==> src/rtl/uart_pkg.sv <==
// ============================================================================
//  Module      : uart_pkg
//  Description : Shared UART definitions: state encoding, data width and
//                bit-period helper used by uart_tx and uart_rx.
//  Revision    : 1.0 - initial release
// ============================================================================
`default_nettype none

package uart_pkg;

    localparam int UART_DATA_BITS = 8;

    typedef logic [1:0] uart_state_t;

    localparam uart_state_t c_ST_IDLE  = 2'd0;
    localparam uart_state_t c_ST_START = 2'd1;
    localparam uart_state_t c_ST_DATA  = 2'd2;
    localparam uart_state_t c_ST_STOP  = 2'd3;

    // Clock cycles per serial bit; integer division truncates the fraction.
    function automatic int calc_bit_clks(input int clk_freq, input int baud_rate);
        return clk_freq / baud_rate;
    endfunction

endpackage

`default_nettype wire

==> src/rtl/baud_tick_gen.sv <==
// ============================================================================
//  Module      : baud_tick_gen
//  Description : Bit-period counter; pulses tick on the last cycle of each
//                BIT_CLKS-long bit while enabled.
//  Revision    : 1.0 - initial release
// ============================================================================
`default_nettype none

module baud_tick_gen #(
    parameter int BIT_CLKS = 10
) (
    input  logic clk,
    input  logic rst,
    input  logic clear,
    input  logic enable,
    output logic tick
);

    localparam int CNT_W = (BIT_CLKS > 1) ? $clog2(BIT_CLKS) : 1;
    localparam logic [CNT_W-1:0] c_LAST = CNT_W'(BIT_CLKS - 1);

    logic [CNT_W-1:0] r_cnt;

    assign tick = enable && (r_cnt == c_LAST);

    always_ff @(posedge clk or negedge rst) begin
        if (!rst) begin
            r_cnt <= '0;
        end else if (clear || !enable || tick) begin
            r_cnt <= '0;
        end else begin
            r_cnt <= r_cnt + CNT_W'(1);
        end
    end

endmodule

`default_nettype wire

==> src/rtl/uart_tx.sv <==
// ============================================================================
//  Module      : uart_tx
//  Description : 8N1 UART transmitter; one byte per tx_start request, LSB
//                first, registered glitch-free serial output.
//  Revision    : 1.0 - initial release
// ============================================================================
`default_nettype none

module uart_tx
    import uart_pkg::*;
#(
    parameter int CLK_FREQ  = 100_000_000,
    parameter int BAUD_RATE = 9600,
    parameter int BIT_CLKS  = calc_bit_clks(CLK_FREQ, BAUD_RATE)
) (
    input  logic                      clk,
    input  logic                      rst,
    input  logic                      tx_start,
    input  logic [UART_DATA_BITS-1:0] tx_data,
    output logic                      tx_busy,
    output logic                      tx_done,
    output logic                      tx
);

    localparam logic [2:0] c_LAST_BIT = 3'(UART_DATA_BITS - 1);

    uart_state_t               r_state, w_state_next;
    logic [UART_DATA_BITS-1:0] r_shift, w_shift_next;
    logic [2:0]                r_bit_idx, w_bit_idx_next;
    logic                      r_tx, w_tx_next;
    logic                      r_busy, w_busy_next;
    logic                      r_done, w_done_next;
    logic                      w_accept;
    logic                      w_baud_en;
    logic                      w_tick;

    assign w_accept  = (r_state == c_ST_IDLE) && tx_start;
    assign w_baud_en = (r_state != c_ST_IDLE);

    baud_tick_gen #(
        .BIT_CLKS (BIT_CLKS)
    ) u_baud (
        .clk    (clk),
        .rst    (rst),
        .clear  (w_accept),
        .enable (w_baud_en),
        .tick   (w_tick)
    );

    always_ff @(posedge clk or negedge rst) begin
        if (!rst) begin
            r_state   <= c_ST_IDLE;
            r_shift   <= '0;
            r_bit_idx <= '0;
            r_tx      <= 1'b1;
            r_busy    <= 1'b0;
            r_done    <= 1'b0;
        end else begin
            r_state   <= w_state_next;
            r_shift   <= w_shift_next;
            r_bit_idx <= w_bit_idx_next;
            r_tx      <= w_tx_next;
            r_busy    <= w_busy_next;
            r_done    <= w_done_next;
        end
    end

    // Outputs are computed from the next state so tx/busy/done change on the
    // same edge as the state they describe.
    always_comb begin
        w_state_next   = r_state;
        w_shift_next   = r_shift;
        w_bit_idx_next = r_bit_idx;
        w_tx_next      = r_tx;
        w_done_next    = 1'b0;
        case (r_state)
            c_ST_IDLE: begin
                w_tx_next = 1'b1;
                if (tx_start) begin
                    w_shift_next = tx_data;
                    w_state_next = c_ST_START;
                    w_tx_next    = 1'b0;
                end
            end
            c_ST_START: begin
                if (w_tick) begin
                    w_state_next   = c_ST_DATA;
                    w_bit_idx_next = '0;
                    w_tx_next      = r_shift[0];
                end
            end
            c_ST_DATA: begin
                if (w_tick) begin
                    w_shift_next = r_shift >> 1;
                    if (r_bit_idx == c_LAST_BIT) begin
                        w_state_next = c_ST_STOP;
                        w_tx_next    = 1'b1;
                    end else begin
                        w_bit_idx_next = r_bit_idx + 3'd1;
                        w_tx_next      = r_shift[1];
                    end
                end
            end
            c_ST_STOP: begin
                if (w_tick) begin
                    w_state_next = c_ST_IDLE;
                    w_done_next  = 1'b1;
                    w_tx_next    = 1'b1;
                end
            end
            default: begin
                w_state_next = c_ST_IDLE;
                w_tx_next    = 1'b1;
            end
        endcase
        w_busy_next = (w_state_next != c_ST_IDLE);
    end

    assign tx      = r_tx;
    assign tx_busy = r_busy;
    assign tx_done = r_done;

endmodule

`default_nettype wire

==> config.mk <==
export PLATFORM = ihp-sg13g2
export DESIGN_NAME = uart_tx
export DESIGN_NICKNAME = d
export VERILOG_FILES = /design/src/rtl/uart_pkg.sv /design/src/rtl/baud_tick_gen.sv /design/src/rtl/uart_tx.sv
export SDC_FILE = /design/constraint.sdc
export NUM_CORES = 1
export LEC_CHECK = 0
export ABC_CLOCK_PERIOD_IN_PS = 3660
export BUFFER_PORTS_ARGS = -buffer_cell sg13g2_buf_2
export CORE_MARGIN = 20
export CORE_UTILIZATION = 40
export CTS_CLUSTER_SIZE = 5
export DETAILED_ROUTE_END_ITERATION = 16
export PLACE_DENSITY_LB_ADDON = 0.15
export SLEW_MARGIN = 20
export SYNTH_ARGS = -nofsm -noshare
export SYNTH_HDL_FRONTEND = slang
export SYNTH_SLANG_ARGS = --single-unit
==> constraint.sdc <==
create_clock -name clk -period 3.66 [get_ports clk]
set_clock_uncertainty 0.15 [all_clocks]
set_input_delay 0.732 -clock clk [delete_from_list [all_inputs] [get_ports clk]]
set_output_delay 0.732 -clock clk [all_outputs]
set_load 0.05 [all_outputs]
# Yosys cells after proc, flatten, opt, wreduce, memory -nomap -nowiden
# Cells that the tools add are included.
op_classes:
  n_eq_ne: 10
  n_addsub: 2
  mux: 22
  n_reduce_logical: 13
op_table:
  columns: ["op", "n"]
  rows:
  - ["8-bit 2-to-1 mux", 2]
  - ["8-bit case mux with 2 select lines", 1]
  - ["14-bit by 1-bit adder with 14-bit output (second input constant)", 1]
  - ["14-bit == test (second input constant)", 1]
  - ["14-bit 2-to-1 mux", 1]
  - ["2-bit 2-to-1 mux", 5]
  - ["3-bit 2-to-1 mux", 3]
  - ["2-bit case mux with 4 select lines", 1]
  - ["2-bit nonzero test", 4]
  - ["1-bit 2-to-1 mux", 7]
  - ["2-bit by 1-bit != test with 1-bit output (second input constant)", 3]
  - ["3-bit case mux with 2 select lines", 1]
  - ["3-bit AND reduction", 2]
  - ["2-bit == test (second input constant)", 2]
  - ["2-bit != test (second input constant)", 2]
  - ["1-bit case mux with 4 select lines", 1]
  - ["4-bit AND reduction", 1]
  - ["3-bit by 1-bit adder with 3-bit output (second input constant)", 1]
  - ["3-bit == test (second input constant)", 1]
  - ["2-bit by 1-bit == test with 1-bit output (second input constant)", 1]
  - ["1-bit logical AND", 2]
  - ["2-bit zero test", 1]
  - ["1-bit logical OR", 2]
  - ["1-bit zero test", 1]
totals:
  reg_bits: 30
  output_inout_bits: 3
  inputBits: 11

# Longest topological paths before layout
# Gate-level depths: netlist of run 1.
depth:
  word_depth: 5
  mapped_depth: 7

# Modules after synthesis
# A second synthesis of run 1 with hierarchy kept.
hier_totals:
  hier_cells: 152
  area_unflattened_um2: 2817.7
by_module_without_submodules:
  columns: ["module", "cells_each", "n_inst", "seq_area_each_um2", "area_each_um2"]
  rows:
  - ["uart_tx", 77, 1, 783.8, 1516.8]
  - ["baud_tick_gen", 75, 1, 685.8, 1300.9]

# Worst setup path before layout of run 1
# OpenSTA, ideal clock, no wires.
synth_timing:
  path_kind: "input -> register"
  start: "in tx_start"
  end: "reg r_shift[1]"
  required_ns: 3.388
  slack_ns: 2.222
  path_buffers: 1
  stages: 4
  arrival_time_ns: 1.166
  setup_ns: 0.122
  cell_sequence: "nor2b_1 -> a22oi_1 -> buf_4 -> mux2_1"
synth_between:
  elab_chain_cells: 2
synth_lines:
  columns: ["item", "line", "rtl"]
  rows:
  - ["start, declared", "uart_tx.sv:18", "input logic tx_start,"]
  - ["2-bit != test (no source line)", null, null]
  - ["3-bit AND reduction (no source line)", null, null]
  - ["end signal, assigned", "uart_tx.sv:60", "r_shift <= w_shift_next;"]
  - ["end, declared", "uart_tx.sv:28", "logic [UART_DATA_BITS-1:0] r_shift, w_shift_next;"]
# Every way passes these cells.
# A chain may end at the register's enable or synchronous reset.

# Final worst setup path of run 1
layout_timing:
  start: "in tx_start"
  end: "reg r_shift[2]"
# Same word-level chain as after synthesis.

==> summary.log, run 1 <==
INFO  floorplan      tap_cells=0
INFO  clocking       cts-root-buf=buf_4
INFO  drt            via_count=1062
INFO  timing         worst_slew_margin_rel=82.0%
INFO  timing         number_of_setup_violations_in_the_final_report=0
INFO  clocking       clkSinkCount=30
INFO  global_route   gr-total-overflow=0
INFO  setup_path     cp_max_fo=8
INFO  setup_path     rr_endpoint=r_shift[2]
INFO  hold_path      hold_depth=1
INFO  status         status=finished clean
INFO  drt            wl_per_cell=23.0um
INFO  synthesis      postSynthNetCount=161
INFO  synthesis      area_fraction_of_the_dominant_cell_type_after_synthesis=51.3%
INFO  drt            drc=0
INFO  cells_and_area ff_latch_area=1470um^2
INFO  floorplan      io_pins=14
INFO  synthesis      synth.area.top_cells=dfrbpq_1, nor2_1, mux2_1
INFO  timing         fanout_violations=0
INFO  clocking       count_of_hold_fix_buffers_inserted_at_cts=0
INFO  synthesis      syn_inst=150
INFO  timing         smallest_hold_slack=0.167ns
INFO  placement      placed_cell_count=165
INFO  power_and_ir_drop power.total=0.000615W
INFO  setup_path     r2r-start=u_baud.r_cnt[6]
INFO  timing         final_hold_viol_count=0
INFO  clocking       clk_pin_slew=0.03ns
INFO  power_and_ir_drop cellLeakagePower=239nW
INFO  setup_path     setup.worst_path.end_class=register
INFO  clocking       ctsHtreeMaxLevel=3
INFO  power_and_ir_drop power-per-cell-area=201nW/um^2
INFO  placement      port_buffers=13
INFO  cells_and_area design_area=3050um^2
INFO  setup_path     crit_arrival=1.50ns
INFO  floorplan      effective_utilization_at_floorplan=43.0%
INFO  cells_and_area final-instance-count-excl-fill=176
INFO  drt            metal3_length=1890um
INFO  timing         grt_setup_unrepaired=no
INFO  drt            dr_wl_metal4=56um
INFO  floorplan      die_area=15500um^2
INFO  global_route   grt.total_usage=3.88%
INFO  synthesis      synthesis.yosys.warnings=1
INFO  placement      hpwl=3080um
INFO  synthesis      synth.largest_area_cell=dfrbpq_1
INFO  hold_path      min_from=r_shift[4]
INFO  cells_and_area drive_gt1_share=18.2%
INFO  synthesis      ys_ff_latch=30
INFO  placement      routabilityCongestion=0.483
INFO  synthesis      post_synth_instance_area=2860um^2
INFO  cells_and_area fill_count=399
INFO  clocking       post_cts.repair.setup_buffers=0
INFO  synthesis      yosysUniqueCellTypes=28
INFO  drt            ant_nets=0
INFO  floorplan      core-area=6670um^2
INFO  setup_path     regToRegSetupSlack=2.11ns
INFO  synthesis      syn_avg_cell_area=19.1um^2
INFO  timing         achievable-frequency=643MHz
INFO  global_route   first_global_vias=1145
INFO  cells_and_area nNetsFinal=187
INFO  clocking       cts_resized=0
INFO  setup_path     worst-endpoint-required=3.60ns
INFO  hold_path      whs_endpoint=r_shift[4]
INFO  drt            metal2Wirelength=2110um
INFO  clocking       cts_tree=built
INFO  global_route   antenna_found_initial=0
INFO  setup_path     ff2ff_path_depth=5
INFO  floorplan      fp.dieW=125um
INFO  cells_and_area multi_input_combinational_cell_area=1210um^2
INFO  synthesis      ys_seq_area_share=51.3%
INFO  drt            drt-total-wl=4050um
INFO  synthesis      yosys_most_used_dff=dfrbpq_1
INFO  timing         min_period_over_period=42.5%
INFO  floorplan      die-height=125um
INFO  global_route   wire_length_of_the_first_global_routing_pass=6640um
INFO  cells_and_area area_growth_syn_to_layout=6.52%
INFO  power_and_ir_drop irDropWorstVdd=1.59mV
INFO  drt            top_layer=Metal4
INFO  timing         fin_max_slew_vios=0
INFO  setup_path     timing.critical_path.from_type=primary input
INFO  global_route   grt_start_max_net_pins=9
INFO  clocking       clk_path_buf_depth=2
INFO  timing         tns=0ns
INFO  job            timing.max_cap.violations=0
INFO  floorplan      placement_rows=21
INFO  timing         period_minus_slack=1.55ns
INFO  clocking       cts_buffers=9
INFO  cells_and_area num_antenna_cells=0
INFO  drt            routed_via_density=6.03
INFO  hold_path      worst_hold_path_type=reg -> reg
INFO  drt            detail_route.iter0.violations=66
INFO  clocking       clkLatencyLatePin=0.21ns
INFO  drt            iteration_count_of_the_initial_detailed_routing_pass=4
INFO  setup_path     worstSetupPathType=in -> reg
INFO  timing         worst_pin_slew=0.452ns
INFO  placement      dpl-instance-area=2910um^2
[per-layer routing]
layer   up-vias  track usage [%]
Metal4        0                0
Metal3       12             6.58
Metal5        -                0
Metal1      596                -
Metal2      454             9.27
[synth_stat cells (all sizes together), types with 4 or more instances]
cell,count
a22oi,4
buf,7
dfrbpq,30
inv,9
mux2,15
nand2,5
nand3,5
nand4,7
nor2,23
nor3,7
nor4,6
xnor2,9
xor2,5
[worst max path at each step]
stage,startpoint,end,slack [ns],cells past startpoint
floorplan,tx_start,r_shift[1],2.22,4
global placement,tx_start,r_shift[4],1.91,4
detailed placement,tx_start,r_shift[5],1.89,4
CTS,u_baud.r_cnt[6],r_shift[2],2.09,5
global route,u_baud.r_cnt[0],r_shift[7],2.01,4
finish,tx_start,r_shift[2],2.11,4
[per-stage QoR]
stage	worst slack, ns	utilization [%]
floorplan	2.22	-
global placement	1.91	43.6
detailed placement	1.89	43.6
CTS	2.09	45.8
global route	2.01	45.8
finish	2.11	45.8
[layout by cell type (no fill, tap or decap), types with 3 or more instances in the layout]
| cell | count |
|---|---|
| nor3_1 | 6 |
| nand3_1 | 5 |
| mux2_2 | 7 |
| buf_2 | 13 |
| inv_1 | 10 |
| nand2_1 | 5 |
| buf_1 | 9 |
| xnor2_1 | 9 |
| and4_1 | 3 |
| mux2_1 | 8 |
| xor2_1 | 5 |
| nor4_1 | 5 |
| nor2_1 | 23 |
| a22oi_1 | 4 |
| dfrbpq_1 | 30 |
| nand4_1 | 7 |
| buf_4 | 9 |
[worst max-delay path: stages]
cell and delay, ns:
buf_2 0.07, nor2b_1 0.08, a22oi_1 0.37, mux2_1 0.25
[power by group]
part | total, W | internal (W) | switching [W]
logic | 0.0000119 | 0.00000598 | 0.00000592
registers | 0.000435 | 0.000435 | 0
clock network | 0.000168 | 0.0000913 | 0.0000760
total | 0.000615 | 0.000533 | 0.0000819
[cells by family (layout without fill, tap and decap cells)]
logic type	after synthesis	count (layout)	synth area share, %
AND/OR/NAND/NOR	66	66	21.5
flip-flops	30	30	51.3
buffers and inverters	16	42	6.59
multiplexers	15	15	9.94
XOR/XNOR	14	14	7.09
AO/OA/AOI/OAI	9	9	3.54
[registers in the layout, summed over array words and instances (netlist names)]
name	flops
tx_busy	1
u_baud.r_cnt	14
r_state	2
r_bit_idx	3
r_shift	8
tx	1
tx_done	1
[final cells by class]
| class | count | area share, % |
|---|---|---|
| flip-flops and latches | 30 | 48.2 |
| multi-input cells | 104 | 39.5 |
| repair buffers | 22 | 6.00 |
| clock buffers | 9 | 4.28 |
| inverters | 9 | 1.66 |
| clock inverters | 2 | 0.357 |
(Power assumes the default switching activity.)
==> run 2, diff against run 1 <==
ABC_CLOCK_PERIOD_IN_PS = 1350   (was 3660)
clock period = 1.35 ns   (was 3.66 ns; I/O delays follow)
==> summary.log, run 2 (synthesis results as in run 1) <==
INFO  status         status=finished clean
INFO  setup_path     cp_max_fo=5
INFO  clocking       clkSinkCount=30
INFO  drt            metal2Wirelength=2300um
INFO  floorplan      fp.dieW=125um
INFO  floorplan      core-area=6670um^2
INFO  setup_path     cpLargestDelayFamily=simple AND/OR/NAND/NOR gates
INFO  setup_path     critical_path.startpoint=u_baud.r_cnt[6]
INFO  clocking       clkLatencyLatePin=0.21ns
INFO  clocking       count_of_hold_fix_buffers_inserted_at_cts=0
INFO  placement      dpl-instance-area=2980um^2
INFO  setup_path     crit_arrival=1.20ns
INFO  floorplan      die_area=15500um^2
INFO  drt            detail_route.iter0.violations=37
INFO  global_route   antenna_found_initial=0
INFO  clocking       clk_pin_slew=0.04ns
INFO  cells_and_area drive_gt1_share=21.1%
INFO  timing         final_hold_viol_count=0
INFO  setup_path     r2r-start=u_baud.r_cnt[6]
INFO  timing         tns=0ns
INFO  drt            iteration_count_of_the_initial_detailed_routing_pass=4
INFO  clocking       cts_buffers=9
INFO  timing         grt_setup_unrepaired=yes
INFO  power_and_ir_drop irDropWorstVdd=3.22mV
INFO  timing         smallest_hold_slack=0.112ns
INFO  power_and_ir_drop power-per-cell-area=530nW/um^2
INFO  hold_path      worst_hold_path_type=in -> reg
INFO  hold_path      min_from=tx_start
INFO  drt            wl_per_cell=23.3um
INFO  timing         worst_pin_slew=0.246ns
INFO  placement      port_buffers=13
INFO  global_route   grt.total_usage=4.14%
INFO  placement      hpwl=3250um
INFO  power_and_ir_drop cellLeakagePower=233nW
INFO  global_route   first_global_vias=1230
INFO  timing         min_period_over_period=94.7%
INFO  clocking       ctsHtreeMaxLevel=3
INFO  drt            drt-total-wl=4310um
INFO  drt            drc=0
INFO  cells_and_area area_growth_syn_to_layout=9.75%
INFO  cells_and_area layout.cells.most_common=dfrbpq_1
INFO  timing         fanout_violations=0
INFO  drt            routed_via_density=6.22
INFO  clocking       cts_tree=built
INFO  timing         achievable-frequency=782MHz
INFO  setup_path     worst-path-buf-inv=1
INFO  drt            ant_nets=0
INFO  placement      routabilityCongestion=0.482
INFO  timing         fin_max_slew_vios=0
INFO  setup_path     setup.worst_path.end_class=register
INFO  setup_path     timing.critical_path.cells=nor4_2 > and4_2 > buf_2 > a21oi_1 > nor4_1
INFO  setup_path     worstSetupPathType=reg -> reg
INFO  setup_path     timing.critical_path.from_type=register
INFO  cells_and_area design_area=3140um^2
INFO  floorplan      effective_utilization_at_floorplan=43.0%
INFO  timing         worst_slew_margin_rel=90.2%
INFO  cells_and_area largest_reg_flops=14
INFO  clocking       cts-root-buf=buf_4
INFO  clocking       clk_path_buf_depth=2
INFO  job            timing.max_cap.violations=0
INFO  cells_and_area most_used_cells_in_the_layout_excluding_fill_and_tap_cells=dfrbpq_1, nor2_1, buf_2, buf_1
INFO  global_route   grt_start_max_net_pins=9
INFO  cells_and_area nNetsFinal=196
INFO  setup_path     worst_path_max_delay_cell=and4_2
INFO  global_route   wire_length_of_the_first_global_routing_pass=7120um
INFO  timing         number_of_setup_violations_in_the_final_report=0
INFO  cells_and_area largest_register=u_baud.r_cnt
INFO  setup_path     critical_path.max_stage_delay=0.24ns
INFO  setup_path     worst-endpoint-required=1.27ns
INFO  drt            metal3_length=1870um
INFO  floorplan      placement_rows=21
INFO  floorplan      tap_cells=0
INFO  cells_and_area reg_top3=u_baud.r_cnt: 14 flops, r_shift: 8 flops, r_bit_idx: 3 flops
INFO  drt            dr_wl_metal4=106um
INFO  floorplan      io_pins=14
INFO  cells_and_area num_antenna_cells=0
INFO  drt            via_count=1151
INFO  floorplan      die-height=125um
INFO  timing         period_minus_slack=1.28ns
INFO  global_route   gr-total-overflow=0
[run 2: area by class of cell]
| type | instances | area, um^2 |
|---|---|---|
| clock buffers | 9 | 131 |
| clock inverters | 2 | 10.9 |
| fillers | 396 | 3520 |
| inverters | 9 | 50.8 |
| multi-input cells | 104 | 1220 |
| flip-flops and latches | 30 | 1470 |
| repair buffers | 31 | 263 |
[run 2: routing by layer]
metal / part of all wire (%) / up-vias / GRT usage, %
Metal1: - / 614 / -
Metal2: 53 / 509 / 10.3
Metal3: 43 / 25 / 6.65
Metal5: 0.67 / - / 0
Metal4: 2.5 / 3 / 0.0301
[run 2: repair_timing]
action	4_1_cts	5_1_grt
setup buffers	0	1
setup endpoints to repair	0	10
gates resized for setup	0	4
[run 2: metrics by stage]
stage | instances | util [%] | total power [W] | setup slack (ns)
global placement | 173 | 44.6 | 0.00123 | 0.0680
finish | 185 | 47.2 | 0.00167 | 0.0710
global route | 185 | 47.2 | 0.00171 | -0.0101
detailed placement | 173 | 44.6 | 0.00123 | 0.0468
CTS | 184 | 46.7 | 0.00168 | 0.0142
floorplan | 150 | - | 0.00120 | 0.143
[run 2: final timing paths]
path                              endpoint  depth (start not counted)  slack [ns]
min in group asynchronous  u_baud.r_cnt[3]                          1        0.12
max                           r_bit_idx[0]                          5        0.07
max reg2reg                   r_bit_idx[0]                          5        0.07
max in group asynchronous       r_state[1]                          2        0.63
min                                tx_busy                          3        0.11
min reg2reg                        tx_done                          1        0.16
[run 2: power by group]
| group | internal (W) | total (W) | switching (W) |
|---|---|---|---|
| Sequential | 0.00118 | 0.00118 | 0 |
| Clock | 0.000247 | 0.000453 | 0.000206 |
| Combinational | 0.0000162 | 0.0000331 | 0.0000168 |
[run 2: worst min-delay path: cells and delay by family]
kind	cells	cell delay [ns]
buffers and inverters	2	0.10
AO/OA/AOI/OAI	1	0.06
